<file path="config.mk">
export PLATFORM = asap7
export DESIGN_NAME = module_adder_pipe
export DESIGN_NICKNAME = d
export VERILOG_FILES = /design/src/rtl/module_adder_pipe.sv
export SDC_FILE = /design/constraint.sdc
export NUM_CORES = 1
export LEC_CHECK = 0
export ABC_AREA = 0
export ABC_CLOCK_PERIOD_IN_PS = 360
export BUFFER_PORTS_ARGS = -buffer_cell BUFx2_ASAP7_75t_R
export CAP_MARGIN = 0
export CELL_PAD_IN_SITES_DETAIL_PLACEMENT = 1
export CELL_PAD_IN_SITES_GLOBAL_PLACEMENT = 2
export CORE_ASPECT_RATIO = 1.1
export CORE_MARGIN = 1
export CORE_UTILIZATION = 37
export CORNER = TC
export CTS_CLUSTER_DIAMETER = 8
export CTS_CLUSTER_SIZE = 12
export DETAILED_ROUTE_END_ITERATION = 6
export PLACE_DENSITY_LB_ADDON = 0.1
export SYNTH_ARGS = -nofsm -noshare
export SYNTH_HDL_FRONTEND = slang
export SYNTH_SLANG_ARGS = --single-unit
</file>
<file path="constraint.sdc">
# times in ps, capacitances in fF
create_clock -name clk_pi -period 360 [get_ports clk_pi]
set_clock_uncertainty 10 [all_clocks]
set_input_delay 36 -clock clk_pi [delete_from_list [all_inputs] [get_ports clk_pi]]
set_output_delay 36 -clock clk_pi [all_outputs]
set_load 5 [all_outputs]
</file>
<file path="src/rtl/module_adder_pipe.sv">
// Pipelined unsigned add/subtract with valid/ready handshakes; the carry chain is cut into STAGES chunks.
// Optional unsigned saturation in the final stage is enabled with macro ADDER_PIPE_SAT_EN.
module module_adder_pipe #(
    parameter int WIDTH  = 8,
    parameter int STAGES = 2
) (
    input  logic             clk_pi,
    input  logic             rst_n_pi,
    input  logic             valid_pi,
    output logic             ready_po,
    input  logic [WIDTH-1:0] a_pi,
    input  logic [WIDTH-1:0] b_pi,
    input  logic             sub_pi,
    output logic             valid_po,
    input  logic             ready_pi,
    output logic [WIDTH-1:0] result_po,
    output logic             carry_po
);
    localparam int CW = WIDTH / STAGES;

    logic adv_s;

    assign adv_s    = ~valid_po | ready_pi;
    assign ready_po = adv_s;

    for (genvar k = 0; k < STAGES; k++) begin : g_stg
        // IW operand bits arrive at this stage, OW of them are still unconsumed afterwards
        localparam int LO = k * CW;
        localparam int IW = WIDTH - LO;
        localparam int OW = IW - CW;
        localparam int RW = LO + CW;

        logic          in_v_s;
        logic          in_sub_s;
        logic          in_cin_s;
        logic [IW-1:0] in_a_s;
        logic [IW-1:0] in_b_s;
        logic [CW:0]   sum_s;
        logic [RW-1:0] res_s;
        logic [RW-1:0] fin_s;
        logic          vld_d, vld_q;
        logic          cy_d, cy_q;
        logic [RW-1:0] res_d, res_q;

        if (k == 0) begin : g_head
            assign in_v_s   = valid_pi;
            assign in_sub_s = sub_pi;
            assign in_cin_s = sub_pi;
            assign in_a_s   = a_pi;
            assign in_b_s   = b_pi;
            assign res_s    = sum_s[CW-1:0];
        end else begin : g_link
            assign in_v_s   = g_stg[k-1].vld_q;
            assign in_sub_s = g_stg[k-1].g_op.sub_q;
            assign in_cin_s = g_stg[k-1].cy_q;
            assign in_a_s   = g_stg[k-1].g_op.a_q;
            assign in_b_s   = g_stg[k-1].g_op.b_q;
            assign res_s    = {sum_s[CW-1:0], g_stg[k-1].res_q};
        end

        assign sum_s = {1'b0, in_a_s[CW-1:0]}
                     + {1'b0, in_b_s[CW-1:0] ^ {CW{in_sub_s}}}
                     + {{CW{1'b0}}, in_cin_s};

`ifdef ADDER_PIPE_SAT_EN
        if (k == STAGES - 1) begin : g_sat
            // clamp on unsigned overflow (add) or borrow (sub); carry stays raw
            assign fin_s = (in_sub_s & ~sum_s[CW]) ? {RW{1'b0}} :
                           ((~in_sub_s & sum_s[CW]) ? {RW{1'b1}} : res_s);
        end else begin : g_nosat
            assign fin_s = res_s;
        end
`else
        assign fin_s = res_s;
`endif

        // stage next-state: shift forward on adv, otherwise hold
        always_comb begin
            vld_d = vld_q;
            cy_d  = cy_q;
            res_d = res_q;
            if (adv_s) begin
                vld_d = in_v_s;
                cy_d  = sum_s[CW];
                res_d = fin_s;
            end else begin
                vld_d = vld_q;
                cy_d  = cy_q;
                res_d = res_q;
            end
        end

        // stage valid, carry and partial-result registers
        always_ff @(posedge clk_pi or negedge rst_n_pi) begin
            if (!rst_n_pi) begin
                vld_q <= 1'b0;
                cy_q  <= 1'b0;
                res_q <= {RW{1'b0}};
            end else begin
                vld_q <= vld_d;
                cy_q  <= cy_d;
                res_q <= res_d;
            end
        end

        if (OW > 0) begin : g_op
            logic          sub_d, sub_q;
            logic [OW-1:0] a_d, a_q;
            logic [OW-1:0] b_d, b_q;

            // upper operand chunks and op select travel with their partial result
            always_comb begin
                sub_d = sub_q;
                a_d   = a_q;
                b_d   = b_q;
                if (adv_s) begin
                    sub_d = in_sub_s;
                    a_d   = in_a_s[IW-1:CW];
                    b_d   = in_b_s[IW-1:CW];
                end else begin
                    sub_d = sub_q;
                    a_d   = a_q;
                    b_d   = b_q;
                end
            end

            // delayed operand registers
            always_ff @(posedge clk_pi or negedge rst_n_pi) begin
                if (!rst_n_pi) begin
                    sub_q <= 1'b0;
                    a_q   <= {OW{1'b0}};
                    b_q   <= {OW{1'b0}};
                end else begin
                    sub_q <= sub_d;
                    a_q   <= a_d;
                    b_q   <= b_d;
                end
            end
        end
    end

    assign valid_po  = g_stg[STAGES-1].vld_q;
    assign result_po = g_stg[STAGES-1].res_q;
    assign carry_po  = g_stg[STAGES-1].cy_q;

endmodule

</file>
Word-level counts from Yosys, hierarchy flattened:

Index checks and enable logic that the tools add are counted.
Widths: inputs -> output; s select.

* bits in registers: 25
* input port bits: 21
* output and inout port bits: 11
* logic and storage cells: 17

* add/subtract/negate cells: 4
* bitwise logic cells: 4

Operator list (count)
* $add 4x4->5: 2
* $add 5x1->5: 2
* $xor 4x4->4: 2
* $not 1->1: 1
* $or 1x1->1: 1

Logic depth before layout (Yosys ltp):

Gate-level depths: netlist (run 1).

* depth after elaboration: 3
* gate-level depth with buffers: 8
* mapped depth without buffers: 8

Least setup slack after synthesis (run 1):

Ideal clock, no wire load.

* kind: reg-to-reg
* from: register g_stg[0].g_op.sub_q
* to: register g_stg[1].res_q[6] (netlist: result_po[6])
* library setup time: 19.0 ps
* arrival time: 297.5 ps
* required time: 331.0 ps
* setup slack: 33.5 ps
* cell stages (with the launch flop): 9
* buffers on the path: 0
* clock period less this slack: 326.5 ps
* path through: DFFASRHQNx1 > XOR2x2 > FAx1 > INVx1 > FAx1 > XNOR2x2 > XNOR2x2 > NAND2x1 > OA21x2

* cells in the longest elaborated chain, start to end: 3

Ends and longest elaborated chain
* from (decl): RTL line 107 `logic sub_d, sub_q;`
* from (signal assigned): RTL line 134 `sub_q <= sub_d;`
* $xor 4x4->4: RTL line 62 `+ {1'b0, in_b_s[CW-1:0] ^ {CW{in_sub_s}}}`
* $add 4x4->5: RTL line 62
* $add 5x1->5: RTL line 63 `+ {{CW{1'b0}}, in_cin_s};`
* to (signal assigned): RTL line 98 `res_q <= {RW{1'b0}};`
* to (signal assigned): RTL line 102 `res_q <= res_d;`
* to (decl): RTL line 43 `logic [RW-1:0] res_d, res_q;`

No other way between the ends.
A chain may end at the register's enable or synchronous reset.

Final worst setup path (run 1):

* from: register g_stg[0].g_op.b_q[0]
* to: register g_stg[1].res_q[6] (netlist: result_po[6])

* cells in the longest elaborated chain, start to end: 3

Ends and longest elaborated chain
* from (decl): RTL line 109 `logic [OW-1:0] b_d, b_q;`
* from (signal assigned): RTL line 132 `b_q <= {OW{1'b0}};`
* $xor 4x4->4: RTL line 62
* $add 4x4->5: RTL line 62
* $add 5x1->5: RTL line 63

No other way between the ends.

==> results of run 1 <==
## path summary, 6_finish.rpt
path,from,to,slack [ps]
hold / removal,rst_n_pi,result_po[6],0.8
setup / recovery,g_stg[0].g_op.b_q[0],result_po[6],33
setup reg to reg,g_stg[0].g_op.b_q[0],result_po[6],33
max in group asynchronous,rst_n_pi,g_stg[0].res_q[0],310
min in group clk_pi,a_pi[6],g_stg[0].g_op.a_q[2],5
hold reg to reg,carry_po,carry_po,44
## metrics by stage
| step | setup WS (ps) | hold WS [ps] | area (sq um) | utilization (%) | power, mW |
|---|---|---|---|---|---|
| 3_5_place_dp | 32.8 | 47.4 | 26.5 | 46.7 | 0.263 |
| 4_1_cts | 30.2 | 1.13 | 27.5 | 48.5 | 0.300 |
| 2_1_floorplan | 33.5 | 4.84 | 22.7 | - | 0.233 |
| 5_1_grt | 18.5 | 2.79 | 27.5 | 48.5 | 0.308 |
| 6_report | 32.7 | 0.803 | 27.5 | 48.5 | 0.296 |
| 3_3_place_gp | 41.1 | 46.9 | 26.5 | 46.7 | 0.261 |
## placed cells by master (no fill, tap or decap), types with 2 or more instances in the layout
| cell type | instances |
|---|---|
| TIEHIx1 | 25 |
| OR2x2 | 2 |
| XNOR2x2 | 7 |
| AND2x2 | 8 |
| NAND2x1 | 10 |
| AOI21x1 | 2 |
| NOR2x1 | 9 |
| MAJx2 | 3 |
| BUFx2 | 45 |
| AO21x1 | 16 |
| FAx1 | 3 |
| BUFx3 | 4 |
| NAND3x1 | 2 |
| AO221x1 | 2 |
| DFFASRHQNx1 | 25 |
| XOR2x2 | 6 |
| OA211x2 | 2 |
| INVx1 | 22 |
| OA21x2 | 9 |
## cell families (layout without fill, tap and decap cells)
logic type                 Yosys count  in the layout
adders and majority gates            6              6
buffers and inverters               29             72
AOI/OAI and AO/OA                   38             38
and+or+nand+nor                     34             34
xor gates and xnor gates            14             14
other                                1             25
DFF                                 25             25
## layout make-up
type | instances | share of cell area, %
clock buffer | 4 | 1.06
inverter | 23 | 3.71
multi-input combinational | 92 | 38.5
sequential | 25 | 34.5
tap | 58 | 6.15
tie | 25 | 3.98
timing repair buffer | 45 | 12.1
## state kept, by name, summed over array words and instances, names as in the netlist
register	cells
g_stg.g_op.a_q	4
g_stg.g_op.b_q	4
carry_po	1
g_stg.cy_q	1
g_stg.g_op.sub_q	1
g_stg.vld_q	1
g_stg.res_q	4
result_po	8
valid_po	1
## worst max-delay path, stage by stage (launching register included)
cell and delay (ps):
DFFASRHQNx1 74, XOR2x2 34, FAx1 26, INVx1 25
FAx1 39, XNOR2x2 36, XNOR2x2 35, NAND2x1 10
OA21x2 26
## layer usage
metal  wire length, um  share of wire (%)  track usage (%)
M5                  15                3.9             1.79
M6                   0                  0                0
M4                  27                7.0             1.70
M3                 175                 46             10.7
M7                   0                  0                0
M2                 165                 43             12.2
## power by group through the flow
stage / clock, mW / combinational [mW] / sequential, mW
floorplan: 0 / 0.119 / 0.114
detailed placement: 0 / 0.148 / 0.115
CTS: 0.0370 / 0.150 / 0.113
global route: 0.0386 / 0.156 / 0.114
global placement: 0 / 0.146 / 0.115
finish: 0.0354 / 0.148 / 0.112
## what timing repair did
item	in CTS	in global routing
setup buffers	0	0
hold buffers	10	0
hold endpoints to repair	34	0
==> impl_metrics.py, run 1 <==
metrics = {
    "placed_design": {
        "port_buffers": 31,
        "gpl.final_weighted_congestion": 0.488,
        "dp_hpwl_um": 299,
        "dpl.cell_count": 258,
    },
    "synth": {
        "synthesis.instances": 147,
        "synth_compound_area_share_pct": 19.3,
        "yosysMostFrequentCell": "DFFASRHQNx1",
        "synth_seq_area_share_pct": 43.8,
        "post_synth_xor_area_fraction_pct": 10.4,
        "synth-simple-area-share_pct": 14.5,
        "postSynth.asyncResetShare_pct": 100,
        "synth_area_leaders": "DFFASRHQNx1, AO21x1, XNOR2x2, INVx1, XOR2x2",
        "synth_comb_area_leader": "compound AO/OA/AOI/OAI gates",
        "post-synth-top-area-fraction_pct": 43.8,
        "synth_top_cell_by_area": "DFFASRHQNx1",
        "flip_flop_and_latch_count_after_synthesis": 25,
        "avgSynthCellArea_sq_um": 0.147,
        "synth_fa_ha_area_share_pct": 4.65,
        "yosys_warnings": 1,
        "yosys.cell_types.count": 32,
        "dominantRegCellSynth": "DFFASRHQNx1",
        "netlist_top_cells_count": "DFFASRHQNx1, INVx1, AO21x1, NAND2x1",
        "cell_area_after_synthesis_sq_um": 21.7,
    },
    "outcome": {
        "status": "completed",
    },
    "power_and_ir_drop": {
        "power.sequential.fraction_pct": 38.0,
        "swShare_pct": 38.5,
        "netSwitchingPower_mw": 0.114,
        "power_density_mw_per_mm2": 10800,
        "power.share.combinational_pct": 50.1,
        "share_clk_of_total_power_pct": 12.0,
        "irDropWorstVdd_uv": 2090,
        "leakagePower_nw": 16.4,
        "power.internal_mw": 0.182,
    },
    "clock_tree": {
        "cts_num_sinks": 25,
        "numCtsBuffers": 3,
        "post_cts.resized_instances": 0,
        "insertion_delay_ps": 48,
        "cts_tree": "done",
        "ctsLongestPathBuffers": 2,
        "root_buffer": "BUFx2",
        "clk_pin_slew_ps": 42,
        "ctsHtreeMaxLevel": 1,
    },
    "floorplanning": {
        "top_level_ports": 32,
        "num_rows": 29,
        "die_x_um": 9.29,
        "core-area_sq_um": 56.7,
        "die_h_um": 10.0,
        "initial_core_util_pct": 38.2,
        "dieArea_sq_um": 93.1,
    },
    "global_route": {
        "track_usage_pct": 5.41,
        "first_global_vias": 1482,
        "grt_overflow": 0,
        "grt_pass1_wl_um": 658,
        "largest_net_degree_at_the_start_of_global_routing": 26,
    },
    "cells_and_area": {
        "layout_stage_area_growth_over_the_synthesis_result_pct": 27.0,
        "final_cell_count_no_fill": 272,
        "layout.area.seq_sq_um": 9.48,
        "final_layout_size_suffix_gt1_share_pct": 42.1,
        "count_of_antenna_diodes_in_the_layout": 0,
        "multi_input_gate_area_in_the_final_layout_sq_um": 10.6,
        "design.final.nets": 239,
        "fillCellCount": 402,
    },
    "min_path": {
        "hp-class": "in -> async",
    },
    "job": {
        "max-cap-violations": 0,
    },
    "detailed_routing": {
        "route.detailed.vias_per_inst": 5.26,
        "first_iter_violations": 37,
        "wire_per_inst_um": 1.41,
        "postRouteAntennaNets": 0,
        "drt_pre_antenna_iters": 2,
        "vias": 1432,
        "totalWireLength_um": 384,
        "count_of_unresolved_drc_violations_after_routing": 0,
    },
    "worst_setup_path": {
        "worst_setup_path_start_kind": "register",
        "setup.worst_path.class": "reg -> reg",
        "cp_data_required_time_ps": 388,
        "r2r_cells": 8,
        "critical_path_peak_fanout": 3,
        "crit_arrival_ps": 356,
        "crit_path_end_kind": "register",
    },
    "timing": {
        "setup_viol": 0,
        "rsz0062_at_grt": "false",
        "maxSlewViolCount": 0,
        "totalNegativeSetupSlack_ps": 0,
        "final_min_period_over_clock_period_pct": 90.9,
        "final.min_clock_period_ps": 327,
        "timing.final.hold_violations": 0,
        "relSlewSlack_pct": 59.7,
        "clock.fmax_ghz": 3.05,
        "tightest_slew_ps": 129,
    },
}
No activity file was read; power rests on OpenSTA's default activity.
==> run 2: changes to the inputs <==
--- a/config.mk
+++ b/config.mk
@@ -5,15 +5,15 @@
 export SDC_FILE = /design/constraint.sdc
 export NUM_CORES = 1
 export LEC_CHECK = 0
-export ABC_AREA = 0
+export ABC_AREA = 1
 export ABC_CLOCK_PERIOD_IN_PS = 360
 export BUFFER_PORTS_ARGS = -buffer_cell BUFx2_ASAP7_75t_R
-export CAP_MARGIN = 0
+export CAP_MARGIN = 5
 export CELL_PAD_IN_SITES_DETAIL_PLACEMENT = 1
 export CELL_PAD_IN_SITES_GLOBAL_PLACEMENT = 2
 export CORE_ASPECT_RATIO = 1.1
 export CORE_MARGIN = 1
-export CORE_UTILIZATION = 37
+export CORE_UTILIZATION = 36
 export CORNER = TC
 export CTS_CLUSTER_DIAMETER = 8
 export CTS_CLUSTER_SIZE = 12
==> run 2 against run 1 <==
Fmax up 5.9%. Register-to-register slack better by 18 ps. Power down 2.7%. Non-clock buffer count unchanged. Routed wire length down 9.9%. Largest cell class unchanged. Highest routed layer unchanged.
==> impl_metrics.py, run 2 <==
metrics = {
    "cells_and_area": {
        "layout_stage_area_growth_over_the_synthesis_result_pct": 28.8,
        "largest_reg_flops": 8,
        "final_cell_count_no_fill": 272,
        "fillCellCount": 425,
        "design.final.nets": 239,
        "multi_input_gate_area_in_the_final_layout_sq_um": 10.1,
        "layout_commonest_cell": "BUFx2",
        "layout.area.seq_sq_um": 9.48,
        "final_layout_size_suffix_gt1_share_pct": 33.6,
        "final_core_utilization_pct": 47.5,
        "count_of_antenna_diodes_in_the_layout": 0,
        "final_cell_mix": "BUFx2, DFFASRHQNx1, TIEHIx1, INVx1, AO21x1",
        "post-route-cell-area_sq_um": 26.9,
    },
    "timing": {
        "relSlewSlack_pct": 58.3,
        "maxSlewViolCount": 0,
        "tightest_slew_ps": 133,
        "clock.fmax_ghz": 3.24,
        "setup_viol": 0,
        "timing.final.hold_violations": 0,
        "final.min_clock_period_ps": 309,
        "final_min_period_over_clock_period_pct": 85.9,
        "rsz0062_at_grt": "false",
        "totalNegativeSetupSlack_ps": 0,
    },
    "power_and_ir_drop": {
        "design_power_total_mw": 0.288,
        "share_clk_of_total_power_pct": 12.2,
        "swShare_pct": 40.4,
        "leakagePower_nw": 15.7,
        "netSwitchingPower_mw": 0.116,
        "irDropWorstVdd_uv": 1750,
        "power.sequential.fraction_pct": 38.4,
        "power.internal_mw": 0.172,
        "power.share.combinational_pct": 49.4,
        "power_density_mw_per_mm2": 10700,
    },
    "synth": {
        "yosys_warnings": 1,
        "flip_flop_and_latch_count_after_synthesis": 25,
        "synth_area_leaders": "DFFASRHQNx1, AO21x1, XOR2x2, NOR2x1, NAND2x1",
        "synth_seq_area_share_pct": 45.3,
        "synth_top_cell_by_area": "DFFASRHQNx1",
        "cell_area_after_synthesis_sq_um": 20.9,
        "dominantRegCellSynth": "DFFASRHQNx1",
        "netlist_top_cells_count": "DFFASRHQNx1, INVx1, AO21x1, NOR2x1, NAND2x1",
        "avgSynthCellArea_sq_um": 0.144,
        "postSynth.asyncResetShare_pct": 100,
        "post-synth-top-area-fraction_pct": 45.3,
        "synthesis.instances": 145,
        "yosys.cell_types.count": 21,
        "yosysMostFrequentCell": "DFFASRHQNx1",
    },
    "global_route": {
        "track_usage_pct": 5.03,
        "grt_overflow": 0,
        "largest_net_degree_at_the_start_of_global_routing": 28,
        "grt_pass1_wl_um": 612,
        "first_global_vias": 1485,
    },
    "detailed_routing": {
        "m3WireLength_um": 170,
        "drt_pre_antenna_iters": 2,
        "wl_m2_um": 142,
        "vias": 1374,
        "postRouteAntennaNets": 0,
        "first_iter_violations": 16,
        "route.detailed.vias_per_inst": 5.05,
        "wire_per_inst_um": 1.27,
        "m4WireLength_um": 26,
        "totalWireLength_um": 346,
        "count_of_unresolved_drc_violations_after_routing": 0,
    },
    "placed_design": {
        "postPlaceCellArea_sq_um": 25.7,
        "dpl.cell_count": 255,
        "gpl.final_weighted_congestion": 0.499,
        "dp_hpwl_um": 277,
        "port_buffers": 31,
    },
    "clock_tree": {
        "cts_setup_buffers": 0,
        "root_buffer": "BUFx2",
        "hold_buffers": 12,
        "post_cts.resized_instances": 0,
        "cts_tree": "done",
        "numCtsBuffers": 3,
        "cts_num_sinks": 25,
        "insertion_delay_ps": 50,
        "ctsHtreeMaxLevel": 1,
        "clk_pin_slew_ps": 42,
        "ctsLongestPathBuffers": 2,
    },
    "floorplanning": {
        "die_h_um": 9.99,
        "core-area_sq_um": 56.7,
        "die_x_um": 9.27,
        "num_rows": 29,
        "dieArea_sq_um": 92.6,
        "top_level_ports": 32,
        "initial_core_util_pct": 36.9,
    },
    "min_path": {
        "hp-class": "in -> reg",
    },
    "outcome": {
        "status": "completed",
    },
    "worst_setup_path": {
        "worst_setup_path_start_kind": "register",
        "crit_path_end_kind": "register",
        "setup.worst_path.class": "reg -> reg",
        "crit_arrival_ps": 333,
        "cp_data_required_time_ps": 384,
        "critical_path_peak_fanout": 5,
    },
    "job": {
        "max-cap-violations": 0,
    },
}
run 2: power groups by stage:
stage / clock network, mW / registers [mW] / logic, mW
finish: 0.0352 / 0.111 / 0.142
global route: 0.0382 / 0.112 / 0.150
CTS: 0.0371 / 0.111 / 0.144
detailed placement: 0 / 0.114 / 0.142
global placement: 0 / 0.113 / 0.140
floorplan: 0 / 0.112 / 0.114
run 2: cells by family after synthesis:
group           share of synthesized area, %
other cells                            0.209
flops                                   45.3
simple gates                            18.0
compound gates                          17.1
fa+ha+maj                               2.93
buf+inv                                 6.35
xor+xnor                                10.1
run 2: metal layers:
metal	vias up	global-route usage [%]	part of all wire [%]
M5	0	1.11	1.7
M6	0	0	0
M2	767	10.5	41
M1	549	-	-
M3	45	10.5	49
M4	13	2.28	7.5
M7	-	0	0
run 2: critical path: stages, from the launching register on:
cell and delay [ps]:
DFFASRHQNx1 89, XOR2x2 41, FAx1 38, INVx1 22, FAx1 25, INVx1 20
NAND2x1 21, NAND2x1 13, OAI22x1 14
run 2: cell type report:
class / instances / share of cell area, %
flip-flops and latches: 25 / 35.2
tie cells: 25 / 4.06
clock buffers: 4 / 1.08
repair buffers: 45 / 12.2
well taps: 58 / 6.28
inverters: 23 / 3.79
multi-input cells: 92 / 37.4
run 2: stage by stage:
| stage | setup slack (ps) | hold WS, ps |
|---|---|---|
| after floorplan | 64.0 | 4.84 |
| after global placement | 59.3 | 47.5 |
| after detailed placement | 54.3 | 48.6 |
| after CTS | 48.5 | 1.53 |
| after global routing | 38.7 | 0.369 |
| final | 50.9 | 2.81 |
run 2: path summary, 6_finish.rpt:
check / startpoint / to / slack [ps] / depth (start not counted)
max: g_stg[0].g_op.sub_q / result_po[6] / 51 / 8
min: sub_pi / g_stg[0].g_op.sub_q / 3 / 2
max reg2reg: g_stg[0].g_op.sub_q / result_po[6] / 51 / 8
min reg2reg: result_po[6] / result_po[6] / 46 / 1
max in group asynchronous: rst_n_pi / result_po[4] / 292 / 3
min in group asynchronous: rst_n_pi / result_po[7] / 16 / 3
==> run 3: changes to the inputs <==
--- a/config.mk
+++ b/config.mk
@@ -13,12 +13,14 @@
 export CELL_PAD_IN_SITES_GLOBAL_PLACEMENT = 2
 export CORE_ASPECT_RATIO = 1.1
 export CORE_MARGIN = 1
-export CORE_UTILIZATION = 36
+export CORE_UTILIZATION = 38
 export CORNER = TC
+export CTS_BUF_LIST = BUFx4_ASAP7_75t_R BUFx8_ASAP7_75t_R
 export CTS_CLUSTER_DIAMETER = 8
 export CTS_CLUSTER_SIZE = 12
 export DETAILED_ROUTE_END_ITERATION = 6
 export PLACE_DENSITY_LB_ADDON = 0.1
+export REMOVE_ABC_BUFFERS = 1
 export SYNTH_ARGS = -nofsm -noshare
 export SYNTH_HDL_FRONTEND = slang
 export SYNTH_SLANG_ARGS = --single-unit
==> run 3 against run 2 <==
Combinational power about the same. Global-route usage up 0.23 points. Die area down 4.2%. Worst setup slack worse by 2.4 ps. Critical path depth unchanged. First-iteration DRC count up 44%. Cell count down 1.1%. Power up 3.4%. Largest power group unchanged.
==> impl_metrics.py, run 3 (synthesized netlist as in run 2, its figures left out) <==
metrics = {
    "power_and_ir_drop": {
        "power.share.combinational_pct": 47.7,
        "power.internal_mw": 0.181,
        "irDropWorstVdd_uv": 2150,
        "swShare_pct": 39.3,
        "power.sequential.fraction_pct": 37.3,
        "leakagePower_nw": 15.8,
        "power_density_mw_per_mm2": 11100,
        "share_clk_of_total_power_pct": 15.0,
        "netSwitchingPower_mw": 0.117,
    },
    "global_route": {
        "grt_pass1_wl_um": 613,
        "track_usage_pct": 5.26,
        "first_global_vias": 1449,
        "grt_overflow": 0,
        "largest_net_degree_at_the_start_of_global_routing": 28,
    },
    "job": {
        "max-cap-violations": 0,
    },
    "worst_setup_path": {
        "critical_path.slowest_cell": "DFFASRHQNx1",
        "cp_data_required_time_ps": 386,
        "setup.worst_path.class": "reg -> reg",
        "crit_path_end_kind": "register",
        "critical_path_peak_fanout": 5,
        "crit_arrival_ps": 337,
        "critPathLaunch": "g_stg[0].g_op.sub_q",
        "worst_setup_path_start_kind": "register",
        "timing.rr.start": "g_stg[0].g_op.sub_q",
        "cp_slowest_stage_delay_ps": 84,
        "crit_path_cell_trace": "XOR2x2 -> FAx1 -> INVx1 -> FAx1 -> INVx1 -> NAND2x1 -> NAND2x1 -> OAI22x1",
    },
    "cells_and_area": {
        "final_layout_size_suffix_gt1_share_pct": 33.3,
        "count_of_antenna_diodes_in_the_layout": 0,
        "design.final.nets": 238,
        "layout_commonest_cell": "BUFx2",
        "final_cell_mix": "BUFx2, DFFASRHQNx1, TIEHIx1, INVx1, AO21x1",
        "layout_stage_area_growth_over_the_synthesis_result_pct": 28.7,
        "final_cell_count_no_fill": 269,
        "largest_reg_flops": 8,
    },
    "detailed_routing": {
        "wire_per_inst_um": 1.27,
        "totalWireLength_um": 342,
        "drt_pre_antenna_iters": 2,
        "first_iter_violations": 23,
        "count_of_unresolved_drc_violations_after_routing": 0,
        "postRouteAntennaNets": 0,
        "vias": 1361,
        "route.detailed.vias_per_inst": 5.06,
    },
    "timing": {
        "final.min_clock_period_ps": 311,
        "totalNegativeSetupSlack_ps": 0,
        "tightest_slew_ps": 132,
        "clock.fmax_ghz": 3.21,
        "maxSlewViolCount": 0,
        "timing.final.hold_violations": 0,
        "setup_viol": 0,
        "final_min_period_over_clock_period_pct": 86.5,
        "rsz0062_at_grt": "false",
        "relSlewSlack_pct": 58.8,
    },
    "placed_design": {
        "dpl.cell_count": 253,
        "gpl.final_weighted_congestion": 0.525,
        "port_buffers": 31,
        "dp_hpwl_um": 265,
    },
    "floorplanning": {
        "die_h_um": 9.78,
        "dieArea_sq_um": 88.7,
        "die_x_um": 9.07,
        "top_level_ports": 32,
        "core-area_sq_um": 53.1,
        "num_rows": 28,
        "initial_core_util_pct": 39.4,
    },
    "clock_tree": {
        "hold_buffers": 12,
        "insertion_delay_ps": 54,
        "root_buffer": "BUFx4",
        "ctsLongestPathBuffers": 2,
        "cts_num_sinks": 25,
        "cts_tree": "done",
        "ctsHtreeMaxLevel": 1,
        "numCtsBuffers": 3,
        "clk_pin_slew_ps": 26,
        "post_cts.resized_instances": 0,
        "cts_setup_buffers": 0,
    },
    "outcome": {
        "status": "completed",
    },
    "min_path": {
        "hp-class": "in -> async",
    },
}
==> run 3: cell count changes in the layout (fill, tap and decap cells not counted) <==
cell,delta
BUFx4,+4
BUFx2,-5
==> run 3: critical path, delay by kind of cell (launching register included) <==
family	cells	cell delay, ps
compound gates	1	15
fa+ha+maj	2	66
buf+inv	2	43
flops	1	84
xor+xnor	1	42
simple gates	2	33
==> run 3: power groups by stage <==
| stage | clock (mW) | sequential [mW] | combinational (mW) |
|---|---|---|---|
| 2_1_floorplan | 0 | 0.112 | 0.113 |
| 3_3_place_gp | 0 | 0.113 | 0.140 |
| 3_5_place_dp | 0 | 0.113 | 0.141 |
| 4_1_cts | 0.0457 | 0.111 | 0.144 |
| 5_1_grt | 0.0479 | 0.112 | 0.150 |
| 6_report | 0.0445 | 0.111 | 0.142 |
==> run 3: layout make-up <==
| class | count | area [sq um] |
|---|---|---|
| tie cells | 25 | 1.09 |
| fillers | 369 | 26.2 |
| repair buffers | 44 | 3.22 |
| flip-flops and latches | 25 | 9.48 |
| well taps | 56 | 1.63 |
| inverters | 23 | 1.02 |
| multi-input cells | 92 | 10.1 |
| clock buffers | 4 | 0.408 |
==> run 3: final timing paths <==
| kind | endpoint | slack [ps] | cells after the start |
|---|---|---|---|
| worst max-delay path | result_po[6] | 49 | 8 |
| worst min-delay path | g_stg[0].g_op.a_q[3] | 0.7 | 2 |
| worst max register to register | result_po[6] | 49 | 8 |
| worst min register to register | g_stg[0].res_q[1] | 47 | 1 |
| max in group asynchronous | g_stg[0].cy_q | 311 | 2 |
| min in group clk_pi | g_stg[0].g_op.sub_q | 4 | 2 |
==> run 3: routing by layer <==
layer	part of all wire (%)	up-vias	wire [um]	GRT usage [%]
M4	7.9	17	27	2.26
M5	3.2	0	11	1.56
M2	40	746	137	11.8
M6	0	0	0	0
M3	49	50	166	10.3
M7	0	-	0	0
M1	-	548	-	-
==> run 3: stage by stage <==
step                power (mW)  utilization, %  area [sq um]  setup slack [ps]  hold slack, ps
floorplan                0.225               -          21.7              55.3            4.84
global placement         0.253            48.3          25.6              59.7            46.9
detailed placement       0.255            48.3          25.6              52.9            48.1
CTS                      0.301            50.7          26.9              48.8            1.64
global route             0.310            50.7          26.9              34.1           0.871
finish                   0.298            50.7          26.9              48.5           0.693
